--- src/rtl/inst_fetch.sv ---
// Instruction fetch stage: owns the PC, issues one word read at a time to instruction
// memory, and buffers returned {pc, inst} pairs in a small FIFO for decode. Handles decode
// stall and branch redirect, including dropping a response that is already in flight.
module inst_fetch #(
    parameter logic [31:0] RESET_PC = 32'h0000_0000,
    parameter int unsigned DEPTH    = 2
) (
    input  logic        clk,
    input  logic        rst,
    input  logic        stall_i,
    input  logic        branch_flag_i,
    input  logic [31:0] branch_target_i,
    output logic        mem_req_o,
    output logic [31:0] mem_addr_o,
    input  logic        mem_gnt_i,
    input  logic        mem_rvalid_i,
    input  logic [31:0] mem_rdata_i,
    output logic [31:0] pc_o,
    output logic [31:0] inst_o,
    output logic        inst_valid_o
);

    localparam int unsigned PtrW = (DEPTH > 1) ? $clog2(DEPTH) : 1;
    localparam int unsigned CntW = $clog2(DEPTH + 1);
    localparam logic [CntW-1:0] CountFull = CntW'(DEPTH);

    typedef enum logic [1:0] {
        StIdle,
        StWait,
        StDiscard
    } state_e;

    state_e            state_q, state_d;
    logic [31:0]       fetch_pc_q, fetch_pc_d;
    logic [31:0]       req_pc_q, req_pc_d;
    logic [CntW-1:0]   count_q, count_d;
    logic [PtrW-1:0]   wr_ptr_q, wr_ptr_d;
    logic [PtrW-1:0]   rd_ptr_q, rd_ptr_d;
    logic [31:0]       pc_mem_q   [DEPTH];
    logic [31:0]       pc_mem_d   [DEPTH];
    logic [31:0]       inst_mem_q [DEPTH];
    logic [31:0]       inst_mem_d [DEPTH];

    logic        handshake;
    logic        push;
    logic        pop;
    logic        head_valid;
    logic        unused_tgt;

    // Low target bits are forced to zero, so they never reach any logic.
    assign unused_tgt = ^branch_target_i[1:0];

    assign head_valid = (count_q != '0) && !rst;
    assign handshake  = mem_req_o && mem_gnt_i;
    // A response that lands in the same cycle as a redirect belongs to the old stream.
    assign push       = (state_q == StWait) && mem_rvalid_i && !branch_flag_i;
    assign pop        = inst_valid_o && !stall_i;

    // Memory request and decode-facing outputs.
    always_comb begin
        mem_req_o    = (state_q == StIdle) && (count_q < CountFull) && !branch_flag_i && !rst;
        mem_addr_o   = rst ? RESET_PC : fetch_pc_q;
        inst_valid_o = head_valid && !branch_flag_i;
        pc_o         = 32'h0;
        inst_o       = 32'h0;
        if (head_valid) begin
            pc_o   = pc_mem_q[rd_ptr_q];
            inst_o = inst_mem_q[rd_ptr_q];
        end
    end

    // Next-state: request FSM, PC, FIFO bookkeeping; redirect overrides push/pop.
    always_comb begin
        state_d    = state_q;
        fetch_pc_d = fetch_pc_q;
        req_pc_d   = req_pc_q;
        count_d    = count_q;
        wr_ptr_d   = wr_ptr_q;
        rd_ptr_d   = rd_ptr_q;
        pc_mem_d   = pc_mem_q;
        inst_mem_d = inst_mem_q;

        case (state_q)
            StIdle: begin
                if (handshake) begin
                    state_d    = StWait;
                    req_pc_d   = fetch_pc_q;
                    fetch_pc_d = fetch_pc_q + 32'd4;
                end
            end
            StWait: begin
                if (branch_flag_i) begin
                    state_d = mem_rvalid_i ? StIdle : StDiscard;
                end else if (mem_rvalid_i) begin
                    state_d = StIdle;
                end
            end
            StDiscard: begin
                if (mem_rvalid_i) begin
                    state_d = StIdle;
                end
            end
            default: state_d = StIdle;
        endcase

        if (push) begin
            pc_mem_d[wr_ptr_q]   = req_pc_q;
            inst_mem_d[wr_ptr_q] = mem_rdata_i;
            wr_ptr_d             = wr_ptr_q + PtrW'(1);
        end
        if (pop) begin
            rd_ptr_d = rd_ptr_q + PtrW'(1);
        end
        if (push && !pop) begin
            count_d = count_q + CntW'(1);
        end else if (!push && pop) begin
            count_d = count_q - CntW'(1);
        end

        if (branch_flag_i) begin
            count_d    = '0;
            wr_ptr_d   = '0;
            rd_ptr_d   = '0;
            fetch_pc_d = {branch_target_i[31:2], 2'b00};
        end
    end

    // Control state with synchronous reset; an outstanding request is simply forgotten.
    always_ff @(posedge clk) begin
        if (rst) begin
            state_q    <= StIdle;
            fetch_pc_q <= RESET_PC;
            req_pc_q   <= RESET_PC;
            count_q    <= '0;
            wr_ptr_q   <= '0;
            rd_ptr_q   <= '0;
        end else begin
            state_q    <= state_d;
            fetch_pc_q <= fetch_pc_d;
            req_pc_q   <= req_pc_d;
            count_q    <= count_d;
            wr_ptr_q   <= wr_ptr_d;
            rd_ptr_q   <= rd_ptr_d;
        end
    end

    // FIFO storage; contents are only visible through count, so no reset is needed.
    always_ff @(posedge clk) begin
        pc_mem_q   <= pc_mem_d;
        inst_mem_q <= inst_mem_d;
    end

endmodule

--- config.mk ---
export PLATFORM = ihp-sg13g2
export DESIGN_NAME = inst_fetch
export DESIGN_NICKNAME = d
export VERILOG_FILES = /design/src/rtl/inst_fetch.sv
export SDC_FILE = /design/constraint.sdc
export NUM_CORES = 1
export LEC_CHECK = 0
export ABC_AREA = 1
export BUFFER_PORTS_ARGS = -buffer_cell sg13g2_buf_2
export CORE_ASPECT_RATIO = 0.9
export CORE_UTILIZATION = 40
export DETAILED_ROUTE_END_ITERATION = 8
export GPL_TIMING_DRIVEN = 0
export PLACE_DENSITY = 0.68
export SYNTH_ARGS = -nofsm -noshare
export SYNTH_HDL_FRONTEND = slang
export SYNTH_SLANG_ARGS = --single-unit
--- constraint.sdc ---
create_clock -name clk -period 1.69 [get_ports clk]
set_input_delay 0.507 -clock clk [delete_from_list [all_inputs] [get_ports clk]]
set_output_delay 0.507 -clock clk [all_outputs]
set_load 0.02 [all_outputs]
--- ihp-sg13g2_excerpts/config.mk ---
# Some lines of ihp-sg13g2/config.mk
# A value set with ?= is a default, which the design's own settings replace.
export DONT_USE_CELLS += \
sg13g2_lgcp_1 \
sg13g2_sighold \
sg13g2_slgcp_1 \
sg13g2_dfrbp_2
export CORE_MARGIN ?= 17.5
export PLACE_DENSITY ?= 0.65
export MIN_ROUTING_LAYER    ?= Metal2
export MAX_ROUTING_LAYER    ?= Metal5
--- ihp-sg13g2_excerpts/tech.lef ---
# Some lines of ihp-sg13g2/lef/sg13g2_tech.lef
LAYER Metal1
  TYPE ROUTING ;
  DIRECTION HORIZONTAL ;
  PITCH 0.42 ;
  WIDTH 0.16 ;
END Metal1
LAYER Metal2
  TYPE ROUTING ;
  DIRECTION VERTICAL ;
  PITCH 0.48 ;
  WIDTH 0.20 ;
END Metal2
LAYER Metal3
  TYPE ROUTING ;
  DIRECTION HORIZONTAL ;
  PITCH 0.42 ;
  WIDTH 0.20 ;
END Metal3
LAYER Metal4
  TYPE ROUTING ;
  DIRECTION VERTICAL ;
  PITCH 0.48 ;
  WIDTH 0.20 ;
END Metal4
LAYER Metal5
  TYPE ROUTING ;
  DIRECTION HORIZONTAL ;
  PITCH 0.42 ;
  WIDTH 0.20 ;
END Metal5
# Some lines of ihp-sg13g2/lef/sg13g2_stdcell.lef
SITE CoreSite
  CLASS CORE ;
  SIZE 0.48 BY 3.78 ;
END CoreSite
--- ihp-sg13g2_excerpts/setRC.tcl ---
# Some lines of ihp-sg13g2/setRC.tcl
# kohm/um and pF/um, for estimates until the routed wires are extracted.
set_layer_rc -layer Metal2 -resistance 2.53519E-03 -capacitance 1.69121E-04
set_layer_rc -layer Metal3 -resistance 1.54329E-03 -capacitance 1.82832E-04
set_layer_rc -layer Metal4 -resistance 6.31424E-04 -capacitance 1.66454E-04
set_layer_rc -layer Metal5 -resistance 6.84051E-04 -capacitance 8.57431E-05
set_wire_rc -signal -resistance 2.07259E-03 -capacitance 1.73072E-04
set_wire_rc -clock -resistance 2.48603E-03 -capacitance 1.44812E-04
--- ihp-sg13g2_excerpts/cells.lib ---
/* Parts of the Liberty data used for synthesis and timing (excerpt, values as in the source). It
   holds, for a selection of cell families, the type with the most total area after synthesis of the
   first run. Some cells of the worst setup path after layout of the first run are included. Some of
   that path's arcs have their delay table, in full. Where several tables fit an arc's edges, the
   slowest sets its delay; tables that set no delay on this path are left out. The other tables are
   samples, cut to their first index points. Everything else is left out. */
/* ihp-sg13g2/lib/sg13g2_stdcell_typ_1p20V_25C.lib */
library (sg13g2_stdcell_typ_1p20V_25C) {
  delay_model : table_lookup;
  capacitive_load_unit (1,pf);
  leakage_power_unit : "1pW";
  time_unit : "1ns";
  voltage_unit : "1V";
  input_threshold_pct_fall : 50;
  input_threshold_pct_rise : 50;
  nom_temperature : 25;
  nom_voltage : 1.2;
  output_threshold_pct_fall : 50;
  output_threshold_pct_rise : 50;
  slew_lower_threshold_pct_fall : 20;
  slew_lower_threshold_pct_rise : 20;
  slew_upper_threshold_pct_fall : 80;
  slew_upper_threshold_pct_rise : 80;
  operating_conditions (sg13g2_stdcell_typ_1p20V_25C) {
    process : 1;
    temperature : 25;
    voltage : 1.2;
  }
  power_lut_template (POWER_7x7ds1) {
    variable_1 : input_transition_time;
    variable_2 : total_output_net_capacitance;
  }
  lu_table_template (TIMING_DELAY_7x7ds1) {
    variable_1 : input_net_transition;
    variable_2 : total_output_net_capacitance;
  }
  power_lut_template (passive_POWER_7x1ds1) {
    variable_1 : input_transition_time;
  }
  cell (sg13g2_a21oi_1) {
    area : 9.072;
    cell_leakage_power : 114.477;
    pin (Y) {
      direction : "output";
      function : "!((A1*A2)+B1)";
      max_capacitance : 0.3;
    }
    pin (A1) {
      direction : "input";
      capacitance : 0.00301392;
    }
    pin (A2) {
      direction : "input";
      capacitance : 0.00304949;
    }
    pin (B1) {
      direction : "input";
      capacitance : 0.00287829;
    }
  }
  cell (sg13g2_a21oi_2) {
    area : 14.5152;
    pin (Y) {
      direction : "output";
      function : "!((A1*A2)+B1)";
      max_capacitance : 0.6;
      timing () {
        related_pin : "B1";
        timing_sense : negative_unate;
        timing_type : combinational;
        when : "(A1 * !A2)";
        cell_rise (TIMING_DELAY_7x7ds1) {
          index_1 ("0.0186, 0.0966, 0.174, 0.3294, 0.6408, 1.263, 2.5074");
          index_2 ("0.001, 0.0468, 0.078, 0.1296, 0.216, 0.36, 0.6");
          values ( \
            "0.0401992, 0.177198, 0.267732, 0.416975, 0.666553, 1.08196, 1.77466", \
            "0.0660543, 0.212434, 0.303201, 0.452871, 0.702881, 1.11871, 1.81278", \
            "0.0811689, 0.246335, 0.338157, 0.487712, 0.737717, 1.15453, 1.84717", \
            "0.101726, 0.305888, 0.406276, 0.560024, 0.810386, 1.22611, 1.91903", \
            "0.129708, 0.396979, 0.519972, 0.694218, 0.957056, 1.37613, 2.06865", \
            "0.166471, 0.522301, 0.680492, 0.899651, 1.20706, 1.66057, 2.36242", \
            "0.214104, 0.6855, 0.900527, 1.18816, 1.58371, 2.13, 2.91472" \
          );
        }
      }
    }
    pin (A1) {
      direction : "input";
      capacitance : 0.00581304;
    }
    pin (A2) {
      direction : "input";
      capacitance : 0.00608028;
    }
    pin (B1) {
      direction : "input";
      capacitance : 0.00564011;
    }
  }
  cell (sg13g2_buf_8) {
    area : 23.5872;
    pin (X) {
      direction : "output";
      function : "A";
      max_capacitance : 2.4;
      timing () {
        related_pin : "A";
        timing_sense : positive_unate;
        timing_type : combinational;
        cell_rise (TIMING_DELAY_7x7ds1) {
          index_1 ("0.0186, 0.0966, 0.174, 0.3294, 0.6408, 1.263, 2.5074");
          index_2 ("0.001, 0.1872, 0.312, 0.5184, 0.864, 1.44, 2.4");
          values ( \
            "0.0558704, 0.128711, 0.172578, 0.244419, 0.365035, 0.565099, 0.898737", \
            "0.0936785, 0.167695, 0.211413, 0.283443, 0.403843, 0.604508, 0.938082", \
            "0.118276, 0.194256, 0.23788, 0.309986, 0.430223, 0.630608, 0.964049", \
            "0.153844, 0.234287, 0.277558, 0.348997, 0.468887, 0.668695, 1.00243", \
            "0.202884, 0.292883, 0.335451, 0.406911, 0.526009, 0.725633, 1.05896", \
            "0.269509, 0.377137, 0.419155, 0.489546, 0.608051, 0.806617, 1.13888", \
            "0.359444, 0.487487, 0.536873, 0.606497, 0.725066, 0.923544, 1.25452" \
          );
        }
      }
    }
    pin (A) {
      direction : "input";
      capacitance : 0.00856578;
    }
  }
  cell (sg13g2_dfrbpq_1) {
    area : 48.9888;
    cell_leakage_power : 510.516;
    pin (Q) {
      direction : "output";
      function : "IQ";
      max_capacitance : 0.3;
    }
    pin (CLK) {
      direction : "input";
      capacitance : 0.00276968;
      internal_power () {
        rise_power (passive_POWER_7x1ds1) {
          index_1 ("0.0186, 0.0966, 0.174");
          values ( \
            "0.0110468, 0.0106605, 0.0106869" \
          );
        }
      }
    }
    pin (D) {
      direction : "input";
      capacitance : 0.00141962;
    }
    pin (RESET_B) {
      direction : "input";
      capacitance : 0.00508666;
    }
    ff (IQ,IQN) {
      clear : "RESET_B'";
      clocked_on : "CLK";
      next_state : "D";
    }
  }
  cell (sg13g2_inv_1) {
    area : 5.4432;
    cell_leakage_power : 63.0032;
    pin (Y) {
      direction : "output";
      function : "!(A)";
      max_capacitance : 0.3;
    }
    pin (A) {
      direction : "input";
      capacitance : 0.00286745;
    }
  }
  cell (sg13g2_nand2_1) {
    area : 7.2576;
    cell_leakage_power : 81.2456;
    pin (Y) {
      direction : "output";
      function : "!(A*B)";
      max_capacitance : 0.3;
      internal_power () {
        related_pin : "B";
        rise_power (POWER_7x7ds1) {
          index_1 ("0.0186, 0.0966");
          index_2 ("0.001, 0.0234, 0.039");
          values ( \
            "0.00191815, 0.00206323, 0.00203896", \
            "0.00176814, 0.00192937, 0.00193448" \
          );
        }
      }
    }
    pin (A) {
      direction : "input";
      capacitance : 0.00288593;
    }
    pin (B) {
      direction : "input";
      capacitance : 0.00297812;
    }
  }
  cell (sg13g2_o21ai_1) {
    area : 9.072;
    cell_leakage_power : 126.64;
    pin (Y) {
      direction : "output";
      function : "!((A1+A2)*B1)";
      max_capacitance : 0.3;
      timing () {
        related_pin : "B1";
        timing_sense : negative_unate;
        timing_type : combinational;
        when : "(!A1 * A2)";
        cell_fall (TIMING_DELAY_7x7ds1) {
          index_1 ("0.0186, 0.0966, 0.174, 0.3294, 0.6408, 1.263, 2.5074");
          index_2 ("0.001, 0.0234, 0.039, 0.0648, 0.108, 0.18, 0.3");
          values ( \
            "0.0305325, 0.125421, 0.189685, 0.295857, 0.473533, 0.769475, 1.2627", \
            "0.0513187, 0.164905, 0.230136, 0.336448, 0.514298, 0.81075, 1.30396", \
            "0.0623565, 0.198658, 0.268314, 0.376429, 0.554242, 0.850408, 1.34397", \
            "0.0764785, 0.250706, 0.332275, 0.450627, 0.633447, 0.929889, 1.42266", \
            "0.0946925, 0.325776, 0.429484, 0.57201, 0.778373, 1.08925, 1.58432", \
            "0.116567, 0.429012, 0.565673, 0.750947, 1.00547, 1.36629, 1.89842", \
            "0.139551, 0.558188, 0.747135, 0.995308, 1.33004, 1.78661, 2.42144" \
          );
        }
      }
    }
    pin (A1) {
      direction : "input";
      capacitance : 0.00337155;
    }
    pin (A2) {
      direction : "input";
      capacitance : 0.0033406;
    }
    pin (B1) {
      direction : "input";
      capacitance : 0.00320963;
    }
  }
}
Word-level counts from Yosys, hierarchy flattened
Cells that the tools add are included.

word-level totals
  bits in registers = 198
  input bits = 70

operators by class
  magnitude comparators = 4
  eq/ne operators = 3
  bitwise gates (word level) = 2
  add/subtract/negate cells = 5
  mux-type cells = 23
  reduce and logical (&&, ||, !) cells = 25

operators with widths
  operator                 count
  $mux W32                 13
  $bwmux W64               2
  $add A32 B3 Y32 const B  1
  $demux W32 S1            1
  $logic_and A1 B1 Y1      12
  $mux W2                  6
  $reduce_bool A2 Y1       4
  $pmux W2 S3              1
  $logic_not A1 Y1         5
  $ge A2 B2 Y1 const B     2
  $not A1 Y2               2
  $reduce_and A2 Y1        2
  $add A1 B1 Y1 const B    2
  $add A2 B1 Y2 const B    1
  $eq A2 B1 Y1 const B     1
  $eq A2 B2 Y1 const B     1
  $logic_not A2 Y1         1
  $lt A2 B1 Y1 const B     1
  $lt A2 B2 Y1 const B     1
  $ne A2 B2 Y1 const B     1
  $reduce_or A2 Y1         1
  $sub A2 B1 Y2 const B    1

Logic depth before layout (Yosys ltp)
Gate-level depths: netlist of the first run.

  depth in word-level cells = 8
  gate-level depth with buffers = 13
  gate-level depth less buffers = 12

Least setup slack after synthesis of the first run
OpenSTA, ideal clock, no wires.

  path type = input to register
  start point = in branch_flag_i
  end point = reg fetch_pc_q[31]
  stages = 10
  setup time = 0.118 ns
  buffers on the path = 2
  slack = -0.212 ns
  data arrival time = 1.784 ns
  cell sequence = buf_2 -> nor2_2 -> inv_1 -> nor4_1 -> nand2_2 -> inv_2 -> buf_1 -> nand4_1 -> nor2b_2 -> nor2b_2

on the way
  longest elaborated chain between the ends = 6
  elaborated cells between the ends (all ways) = 8
  classes of those cells = mux (1); reduce/logical (7)

RTL lines
  element                              RTL line  text
  start: declaration                   11        input logic branch_flag_i,
  $logic_not A1 Y1                     61        mem_req_o = (state_q == StIdle) && (count_q < CountFull) && !branch_flag_i && !rst;
  $logic_and A1 B1 Y1 (2 in series)    61
  named net mem_req_o                  13        output logic mem_req_o,
  $logic_and A1 B1 Y1                  54        assign handshake = mem_req_o && mem_gnt_i;
  $reduce_bool A2 Y1 (no source line)  -
  $reduce_and A2 Y1 (no source line)   -
  end signal: assignment               139       fetch_pc_q <= fetch_pc_d;
  end: declaration                     34        logic [31:0] fetch_pc_q, fetch_pc_d;

The timed path passes the listed nets, and every way through them passes these cells.
A chain may end at the register's enable or synchronous reset.

Worst setup path after layout of the first run
  start point = in rst
  end point = out pc_o[16]

on the way
  longest elaborated chain between the ends = 3

RTL lines
  element              RTL line  text
  start: declaration   9         input logic rst,
  $logic_not A1 Y1     53        assign head_valid = (count_q != '0) && !rst;
  $logic_and A1 B1 Y1  53
  $mux W32             66        if (head_valid) begin
  end: declaration     18        output logic [31:0] pc_o,

No other way between the ends.

The excerpt's cells in the synthesized netlist of the first run
cells by type
  library cell      count  area (sq um)
  dfrbpq_1          190    9307.9
  nand2_1           225    1633.0
  o21ai_1           167    1515.0
  a21oi_1           124    1124.9
  inv_1             106    577.0
  buf_8             1      23.6
  other types (25)  287    2557.3
  total             1100   16738.6

Worst setup path after layout of the first run, arc by arc
With extracted wires. A load is pins plus wire; the timer also models wire resistance, so a delay can differ from the table's value at that load.

start of the path
  path type = input to output
  input arrival = 0.5070 ns

arcs
  library cell  pins     edge in and out  input wire delay (ns)  slew at the input (ns)  fanout  output load (pF)  cell delay (ns)
  buf_16        A to X   fall to fall     0.0002                 0.0004                  5       0.0576            0.0641
  inv_8         A to Y   fall to rise     0.0019                 0.0255                  2       0.0130            0.0221
  o21ai_1       B1 to Y  rise to fall     0.0003                 0.0155                  1       0.0052            0.0475
  buf_2         A to X   fall to fall     0.0001                 0.0500                  2       0.0315            0.1162
  buf_16        A to X   fall to fall     0.0012                 0.0608                  8       0.1031            0.1009
  buf_16        A to X   fall to fall     0.0011                 0.0352                  2       0.0247            0.0752
  buf_16        A to X   fall to fall     0.0004                 0.0211                  8       0.0571            0.0739
  a21oi_2       B1 to Y  fall to rise     0.0017                 0.0261                  1       0.0247            0.1136
  buf_8         A to X   rise to rise     0.0007                 0.1244                  1       0.0250            0.1121

end of the path
  data arrival time = 1.2405 ns
  required time = 1.1830 ns
  slack = -0.0575 ns

==> results of run 1 <==
## cells by family after synthesis
group           Yosys count  synth area share (%)
buf+inv                 192                  7.51
compound gates          322                  17.8
xor+xnor                  4                 0.347
simple gates            390                  18.6
flops                   190                  55.6
other cells               2                0.0867
## repair_timing
item | in CTS | in global routing
gates resized for setup | 174 | 64
endpoints found under the hold margin | 0 | 0
setup buffers | 25 | 22
pin swaps | 23 | 21
setup endpoints to repair | 208 | 186
## worst reg2reg max path: cells and delay by family, from the launching register on
kind,cells,stage delay [ns]
AND/OR/NAND/NOR,11,1.10
buffers and inverters,2,0.24
flip-flops,1,0.21
## layout make-up
type	count	share of cell area (%)
plain buffers	81	4.08
clock buffers	49	6.33
clock inverters	2	0.0458
inverters	108	2.60
multi-input cells	716	27.2
flip-flops and latches	190	39.2
tie cells	194	5.92
repair buffers	276	14.6
## state kept, by name (all words and copies together), names as in the netlist
signal	cells
req_pc_q	30
inst_mem_q	64
count_q	2
rd_ptr_q	1
wr_ptr_q	1
pc_mem_q	60
fetch_pc_q	30
state_q	2
## final timing paths
| kind | from | slack (ns) | to |
|---|---|---|---|
| setup reg to reg | fetch_pc_q[3] | 0.04 | fetch_pc_q[31] |
| hold / removal | inst_mem_q[54] | 0.29 | inst_mem_q[54] |
| setup / recovery | rst | -0.06 | pc_o[16] |
| hold reg to reg | inst_mem_q[54] | 0.29 | inst_mem_q[54] |
## synthesized netlist by cell type
cell type / n
tielo: 1
nand4_1: 8
nor2_1: 49
inv_4: 1
nor4_1: 2
xor2_1: 1
buf_8: 1
tiehi: 1
a21o_1: 3
a22oi_1: 27
nand2_1: 225
nand2b_1: 66
buf_4: 4
a221oi_1: 1
nand2b_2: 1
nand2_2: 3
nand3_1: 16
a21oi_1: 124
nor2_2: 3
inv_1: 106
o21ai_1: 167
nand3b_1: 1
nor2b_2: 2
dfrbpq_1: 190
buf_2: 4
xnor2_1: 3
nor2b_1: 8
buf_1: 75
nor3_1: 2
nor3_2: 4
inv_2: 1
## per-layer routing
| layer | vias up | share of wire [%] |
|---|---|---|
| Metal2 | 3777 | 53 |
| Metal4 | 3 | 1.9 |
| Metal5 | - | 0.013 |
| Metal3 | 127 | 45 |
| Metal1 | 4573 | - |
## stage by stage
step | instances | TNS [ns] | total power, mW | setup WS (ns)
global placement | 1451 | -78.72 | 7.37 | -0.462
detailed placement | 1522 | -121.04 | 7.41 | -0.671
CTS | 1597 | -2.69 | 11.6 | -0.0782
finish | 1616 | -1.03 | 11.6 | -0.0575
global route | 1616 | -5.96 | 12.0 | -0.134
floorplan | 1292 | -0.00101 | 7.18 | -0.00101
## cells in the final DEF (no fill, tap or decap), drive strengths merged, types with 2 or more instances in the layout
cell / count
buf: 406
nand2: 228
tiehi: 190
dfrbpq: 190
o21ai: 167
a21oi: 124
inv: 110
nand2b: 67
nor2: 52
a22oi: 27
nand3: 16
nor2b: 10
nand4: 8
nor3: 6
tielo: 4
xnor2: 3
a21o: 3
nor4: 2
## report_power, final
part	switching [mW]	internal [mW]
registers	0.130	6.58
logic	0.434	0.291
clock network	1.39	2.81
==> impl_results.md, run 1 <==
* Pwr Density at 490 mW/mm²
* Worst-skew pair later-pin latency at approximately 0.37 ns
* Gr usage total at under 10%
* GR Layer Usage Metal2 at a little over a fifth
* Final Instance Area at between 0.02 and 0.025 mm²
* Worst-Margin Slew at roughly 0.25 ns
* Metal4 global-route usage at less than 1%
* Leading area contributor after synthesis: dfrbpq_1
* Metal4 wire length at roughly 760 µm
* Multi-input gate area at roughly 0.0065 mm²
* GP Congestion at 0.536
* IO Pins at roughly 170
* Total core area at between 0.04 and 0.05 mm²
* Leakage power at roughly 1200 nW
* Max VDD drop at 5860 µV
* Vias/cell at around 5.2
* Initial Util at around 41%
* Critical path's top delay family: buffers and inverters
* Hold-critical path depth at 2
* Tightest Hold Check Type: reg2reg
* GR Metal3 Demand/Resource at about 15%
* H-tree levels at 5
* Max clock buf depth at 3
* CP Launch Type: primary input
* Final hold slack at ~0.29 ns
* Syn-to-layout area delta at 42.0%
* Relative slew margins at between 80 and 90%
* Worst path cell trace: buf_16, inv_8, o21ai_1, buf_2, buf_16, buf_16, buf_16, a21oi_2, buf_8
* Ys Warns at 1
* First-pass GRT wire length at between 50 and 60 mm
* Reg clk slew, reported paths at 0.03 ns
* CP Depth at 9
* Proportion of layout cells with a drive suffix above 1 at 22.5%
* Critical setup path kind: in2out
* Violated checks: max-fanout violations, negative setup slack
* ANT nets after route at 0
* Post-CTS Hold Buffers at 0
* Vias at around 8500
* Max Slew Vio Count at 0
* Die height at 229 µm
* Chip Width at 251 µm
* CTS tree: done
* Worst EP arrival at about 1.2 ns
* Max Cap Viol at 0
* Num rows at 50
* Full die area at about 0.057 mm²
* Netlist cell types at 31
* Metal2 Routed Length at between 20 and 25 mm
* IO Port Bufs at 159
* Yosys reg bits at 190
* TritonRoute pass-1 iters at 5
* Crit end category: primary output
* Post-detailed-placement cell area at approximately 0.020 mm²
* FF/Latch Area at slightly above 0.009 mm²
* Final min period at 1.75 ns
* First DRT Iteration DRCs at 355
* DR WL/cell at between 20 and 25 µm
* R2R depth at 13
* Post-synth top area share at approximately 56%
* RSZ-0062 raised after global routing: yes
* CP bufs+invs at 7
* # diodes at 0
* Final hold violations at 0
* Worst path max stage delay at 0.12 ns
* CTS root buffer: buf_8
* Slowest stage cell, crit path: buf_2
* Vias in the first global route at 8868
* Initial antenna violation count at 0
* Largest net degree at the start of global routing at 17
* Largest cells by area after synthesis: dfrbpq_1, nand2_1, o21ai_1
* Worst EP required at roughly 1.2 ns
* Max FO, Critical Path at 8
* Num CTS Buffers at between 40 and 50
* Post-synthesis sequential area ratio at between 50% and 60%
* Final layout net count at ~1700
* Detailed Place HPWL at between 30 and 40 mm
* Worst setup margin at -0.0575 ns
* Clock Sinks at 190
* Cell count after synthesis at 1100
* Residual DRC count at 0
* Clock skew at about 0.0048 ns
* Crit share post-route at 103%
* # fillers at around 2200
* Number of well taps at 0
* Peak Freq at 0.572 GHz
* # setup viols final at between 40 and 50
* Max-fanout violation count at 1
* Synth Cell Area at about 0.017 mm²
* Gr busiest metal: Metal2
* Total grt overflow at 0
* Post-Syn Area per Cell at between 15 and 20 µm²
* Routed length on Metal3 at 18.0 mm
* Final Util at between 50% and 60%
* Most common cell on crit path: buf_16
* WL final at between 30 and 40 mm
* Outcome: finished with violations
(Power assumes the default switching activity.)
==> run 2, diff against run 1 <==
--- a/config.mk
+++ b/config.mk
@@ -9,6 +9,7 @@
 export BUFFER_PORTS_ARGS = -buffer_cell sg13g2_buf_2
 export CORE_ASPECT_RATIO = 0.9
 export CORE_UTILIZATION = 40
+export CTS_BUF_LIST = sg13g2_buf_16
 export DETAILED_ROUTE_END_ITERATION = 8
 export GPL_TIMING_DRIVEN = 0
 export PLACE_DENSITY = 0.68
==> run 2 against run 1 <==
The run still ends with max-fanout violations, negative setup slack unresolved. First-iteration DRC count rose by 7.6%. Hold slack got worse by 0.0030 ns. Sequential power barely moved. Sequential share of layout area fell by 0.84 points. Critical path depth did not move. Worst setup slack improved by 0.012 ns. Flip-flop and latch count did not move. Core utilization rose by 1.2 points. Clock skew rose by 0.0022 ns. Critical path type unchanged. Highest routed layer is now Metal4.
==> impl_results.md, run 2 (synthesized netlist as in run 1, its figures left out) <==
* R2R depth at 12
* IO Port Bufs at ~160
* Max clock buf depth at 3
* Max Slew Vio Count at 0
* WL final at roughly 40 mm
* Full die area at roughly 0.057 mm²
* Syn-to-layout area delta at 45.0%
* # fillers at 2194
* ANT nets after route at 0
* Largest register by flop count: inst_mem_q
* Initial antenna violation count at 0
* Initial Util at a little over 40%
* Critical setup path kind: in2out
* Tightest Hold Check Type: reg2reg
* Total grt overflow at 0
* DR WL/cell at between 20 and 25 µm
* Commonest non-fill, non-tap cell in the layout: nand2_1
* Violated checks: max-fanout violations, negative setup slack
* Post-detailed-placement cell area at between 0.02 and 0.025 mm²
* CTS root buffer: buf_16
* Final layout net count at between 1500 and 2000
* First DRT Iteration DRCs at 382
* Clock skew at 0.00694 ns
* Routed length on Metal3 at 18.1 mm
* Vias in the first global route at between 8000 and 9000
* Max VDD drop at between 20000 and 25000 µV
* Detailed Place HPWL at ~30 mm
* Worst-Margin Slew at between 0.2 and 0.25 ns
* Flop pwr share at about half
* TritonRoute pass-1 iters at 4
* Largest register FFs at between 60 and 70
* Final Instance Area at approximately 0.024 mm²
* Peak Freq at just under 0.6 GHz
* Reg clk slew, reported paths at ~0.02 ns
* Metal4 wire length at a little under 900 µm
* GP Congestion at 0.536
* Clock Sinks at 190
* Pwr Density at between 500 and 600 mW/mm²
* CTS tree: done
* Die height at approximately 230 µm
* Relative slew margins at roughly nine tenths
* IO Pins at about 170
* Clock power frac at between 40% and 50%
* First-pass GRT wire length at between 50 and 60 mm
* Proportion of layout cells with a drive suffix above 1 at between 20% and 30%
* Total power draw at roughly 13 mW
* Crit end category: primary output
* Max FO, Critical Path at 8
* Worst-skew pair later-pin latency at 0.29 ns
* Vias at 8442
* Vias/cell at between 5 and 6
* Num CTS Buffers at 49
* Chip Width at 251 µm
* Biggest regs: inst_mem_q: 64 flops, pc_mem_q: 60 flops
* Final hold violations at 0
* RSZ-0062 raised after global routing: yes
* # diodes at 0
* Flop-to-flop setup slack at approximately 0.07 ns
* Metal2 Routed Length at 21.0 mm
* Worst setup margin at -0.0456 ns
* Outcome: finished with violations
* Leakage power at between 1000 and 1500 nW
* Total core area at between 0.04 and 0.05 mm²
* Residual DRC count at 0
* Final min period at 1.74 ns
* Num rows at 50
* Crit share post-route at 103%
* NetSw at around 2.2 mW
* Worst EP arrival at 1.23 ns
* Gr usage total at just over 9%
* Hold-critical path depth at 2
* Power Internal at about 11 mW
* H-tree levels at 5
* Max-fanout violation count at 1
* Number of well taps at 0
* # setup viols final at 30
* CP Launch Type: primary input
* Combinational fraction of design power at about 5.6%
* Switching share of power at 16.5%
* Largest net degree at the start of global routing at 17
* Max Cap Viol at 0
* Most frequent cells in the layout: nand2_1, tiehi, dfrbpq_1, o21ai_1, buf_2
* Worst EP required at ~1.2 ns
==> run 2: changes by cell type in the layout (fill, tap and decap cells not counted), sizes merged <==
cell | previous run | this run
buf | 406 | 402
==> run 2: layout make-up <==
type | instances | area, µm² | share of cell area, %
tie cells | 194 | 1410 | 5.80
clock buffers | 49 | 2220 | 9.15
flip-flops and latches | 190 | 9320 | 38.4
plain buffers | 83 | 934 | 3.85
multi-input cells | 716 | 6520 | 26.9
inverters | 108 | 619 | 2.55
repair buffers | 270 | 3250 | 13.4
clock inverters | 2 | 10.9 | 0.0448
==> run 2: worst paths after layout <==
kind / startpoint / endpoint
min: inst_mem_q[26] / inst_mem_q[26]
min reg2reg: inst_mem_q[26] / inst_mem_q[26]
max reg2reg: fetch_pc_q[3] / fetch_pc_q[31]
max: rst / pc_o[15]
==> run 2: critical path, cell delays in order <==
cell and delay, ns:
buf_16 0.06, inv_8 0.02, o21ai_1 0.05, buf_2 0.11
buf_16 0.10, buf_16 0.08, buf_16 0.07, a21oi_2 0.11
buf_8 0.11
==> run 2: power groups by stage <==
stage                     Sequential (mW)  Combinational, mW  Clock, mW
final                                6.72              0.744       5.82
after global routing                 6.74              0.842       6.04
after CTS                            6.72              0.704       5.86
after detailed placement             6.76              0.657          0
after global placement               6.75              0.620          0
after floorplan                      6.72              0.455          0
==> run 2: per-layer routing <==
layer,share of wire [%],vias up,global-route usage [%]
Metal5,0,-,0
Metal4,2.2,0,0.0228
Metal3,45,147,15.2
Metal2,52,3724,21.6
Metal1,-,4571,-
==> run 2: timing repair <==
item	4_1_cts	5_1_grt
setup buffers	20	22
resized for setup	148	80
endpoints found under the setup margin	216	177
pin swaps	14	15
hold buffers	0	0
==> run 2: metrics by stage <==
stage | cells | setup TNS, ns | utilization, % | hold slack, ns | worst slack (ns)
after global placement | 1451 | -78.72 | 48.3 | 0.277 | -0.462
final | 1612 | -0.536 | 59.7 | 0.284 | -0.0456
after floorplan | 1292 | -0.00101 | - | 0.268 | -0.00101
after CTS | 1592 | -2.58 | 58.0 | 0.288 | -0.0796
after global routing | 1612 | -5.17 | 59.7 | 0.296 | -0.125
after detailed placement | 1522 | -121.04 | 49.6 | 0.281 | -0.671
==> run 3, diff against run 2 <==
--- a/config.mk
+++ b/config.mk
@@ -8,11 +8,11 @@
 export ABC_AREA = 1
 export BUFFER_PORTS_ARGS = -buffer_cell sg13g2_buf_2
 export CORE_ASPECT_RATIO = 0.9
-export CORE_UTILIZATION = 40
+export CORE_UTILIZATION = 30
 export CTS_BUF_LIST = sg13g2_buf_16
 export DETAILED_ROUTE_END_ITERATION = 8
 export GPL_TIMING_DRIVEN = 0
-export PLACE_DENSITY = 0.68
+export PLACE_DENSITY = 0.52
 export SYNTH_ARGS = -nofsm -noshare
 export SYNTH_HDL_FRONTEND = slang
 export SYNTH_SLANG_ARGS = --single-unit
==> run 3 against run 2 <==
The run still ends with max-fanout violations, negative setup slack unresolved. First-iteration DRC count is 8.6% higher. Register-to-register slack worse by 0.06 ns. Hold slack gained 0.00097 ns. Worst setup slack lost 0.0028 ns. Critical endpoint is now pc_o[18]. Highest routed layer unchanged.
==> impl_results.md, run 3 (synthesized netlist as in run 1, its figures left out) <==
* FF/Latch Area at 0.00932 mm²
* Initial Util at between 30% and 40%
* Commonest non-fill, non-tap cell in the layout: nand2_1
* Switching share of power at 17.0%
* Num rows at between 50 and 60
* Initial antenna violation count at 0
* Proportion of layout cells with a drive suffix above 1 at approximately 24%
* Worst-Margin Slew at about 0.26 ns
* Pre-CTS WS at -0.676 ns
* Max FO, Critical Path at 8
* Most common cell on crit path: buf_16
* # diodes at 0
* Chip Width at roughly 280 µm
* Pwr Density at 544 mW/mm²
* Leakage power at between 2000 and 2500 nW
* Full die area at around 0.074 mm²
* Combinational fraction of design power at roughly 5.6%
* Peak Freq at between 0.5 and 0.6 GHz
* CP Launch Type: primary input
* Syn-to-layout area delta at 46.8%
* Clock power frac at ~44%
* Final min period at ~1.7 ns
* Critical path's top delay family: buffers and inverters
* Max-fanout violation count at 1
* Violated checks: max-fanout violations, negative setup slack
* Clock skew at around 0.0054 ns
* CTS root buffer: buf_16
* Total core area at approximately 0.055 mm²
* H-tree levels at 5
* TNS Setup at -0.515 ns
* GP Congestion at about 0.53
* First DRT Iteration DRCs at 415
* Num CTS Buffers at just under 50
* Gr usage total at under 10%
* Max Slew Vio Count at 0
* First-pass GRT wire length at 63.8 mm
* Worst path max stage delay at 0.11 ns
* Worst path cell trace: buf_16, inv_8, o21ai_1, buf_2, buf_16, buf_16, buf_16, a21oi_2, buf_8
* Vias/cell at around 5.2
* Detailed Place HPWL at between 30 and 40 mm
* Critical setup path kind: in2out
* Total grt overflow at 0
* Biggest regs: inst_mem_q: 64 flops, pc_mem_q: 60 flops
* RSZ-0062 raised after global routing: yes
* Crit share post-route at 103%
* Largest register FFs at 64
* Worst-skew pair later-pin latency at 0.29 ns
* Most frequent cells in the layout: nand2_1, tiehi, dfrbpq_1, o21ai_1, buf_2
* IO Port Bufs at ~160
* # setup viols final at 24
* CTS tree: done
* TritonRoute pass-1 iters at 4
* Vias in the first global route at between 8000 and 9000
* Relative slew margins at 89.4%
* Worst EP arrival at approximately 1.2 ns
* CP bufs+invs at 7
* Worst EP required at about 1.2 ns
* Final layout net count at between 1500 and 2000
* Post-CTS Hold Buffers at 0
* Max VDD drop at 9100 µV
* Worst setup margin at -0.0484 ns
* WL final at ~44 mm
* Power Internal at between 10 and 15 mW
* ANT nets after route at 0
* Outcome: finished with violations
* Final hold violations at 0
* Max Cap Viol at 0
* Crit end category: primary output
* Largest register by flop count: inst_mem_q
* Tightest Hold Check Type: reg2reg
* Max clock buf depth at 3
* Multi-input gate area at around 0.0065 mm²
* Vias at approximately 8500
* # fillers at ~3400
* Clock Sinks at between 150 and 200
* IO Pins at ~170
* Flop-to-flop setup slack at about 0.010 ns
* NetSw at roughly 2.3 mW
* DR WL/cell at around 27 µm
* Reg clk slew, reported paths at 0.02 ns
* Die height at roughly 260 µm
* Slowest stage cell, crit path: buf_2
* Flop pwr share at 50.2%
* Largest net degree at the start of global routing at 17
* Number of well taps at 0
* Residual DRC count at 0
-- run 3: cell types whose count changed in the layout (fill, tap and decap cells not counted), moves of 2 or more --
| cell | delta |
|---|---|
| buf_1 | -4 |
| nand2_2 | +3 |
| buf_8 | +5 |
| buf_16 | +3 |
| nor2_2 | +2 |
| dfrbpq_1 | -2 |
| nor2_1 | -2 |
| buf_4 | +5 |
| dfrbpq_2 | +2 |
| nand2_1 | -3 |
-- run 3: worst reg2reg max path: stages (launching register included) --
cell,delay [ns]
dfrbpq_2,0.21
nand2_2,0.08
nor3_2,0.10
nand4_1,0.14
buf_4,0.13
nor2_2,0.10
nand2b_2,0.10
nor2_2,0.10
nand4_1,0.11
buf_4,0.11
nor3_2,0.13
buf_1,0.10
a21oi_1,0.06
nand2b_1,0.06
a21oi_2,0.05
-- run 3: final timing paths --
path | start | end | cells after the start
setup / recovery | rst | pc_o[18] | 9
hold / removal | pc_mem_q[47] | pc_mem_q[47] | 2
setup reg to reg | fetch_pc_q[3] | fetch_pc_q[30] | 14
hold reg to reg | pc_mem_q[47] | pc_mem_q[47] | 2
-- run 3: power groups by stage --
stage	sequential (mW)	combinational, mW	clock (mW)
2_1_floorplan	6.72	0.455	0
3_3_place_gp	6.75	0.635	0
3_5_place_dp	6.76	0.666	0
4_1_cts	6.72	0.719	5.96
5_1_grt	6.75	0.850	6.16
6_report	6.72	0.750	5.91
-- run 3: area by class of cell --
type / instances / share of cell area, %
Inverter: 108 / 2.52
Clock buffer: 49 / 9.04
Clock inverter: 2 / 0.0443
Buffer: 81 / 3.93
Sequential cell: 190 / 37.9
Multi-Input combinational cell: 716 / 26.6
Tie cell: 194 / 5.73
Timing Repair Buffer: 280 / 14.3
-- run 3: per-stage QoR --
| step | instance area, µm² | hold slack, ns | util [%] | instances | total power [mW] |
|---|---|---|---|---|---|
| after floorplan | 18200 | 0.268 | - | 1292 | 7.18 |
| final | 24600 | 0.285 | 45.1 | 1620 | 13.4 |
| after global placement | 19600 | 0.277 | 36.0 | 1451 | 7.39 |
| after detailed placement | 20200 | 0.281 | 37.0 | 1522 | 7.42 |
| after global routing | 24600 | 0.297 | 45.1 | 1620 | 13.8 |
| after CTS | 23700 | 0.288 | 43.5 | 1589 | 13.4 |
-- run 3: routing by layer --
metal	GRT usage [%]	routed length (µm)	vias to the layer above
Metal5	0	0	-
Metal4	0	756	0
Metal3	13.1	20500	123
Metal2	18.1	22400	3766
Metal1	-	-	4578
-- run 3: repair_timing --
item	in CTS	in global routing
setup buffers	17	33
resized for setup	176	93
pin swaps	14	18
setup endpoints to repair	233	206
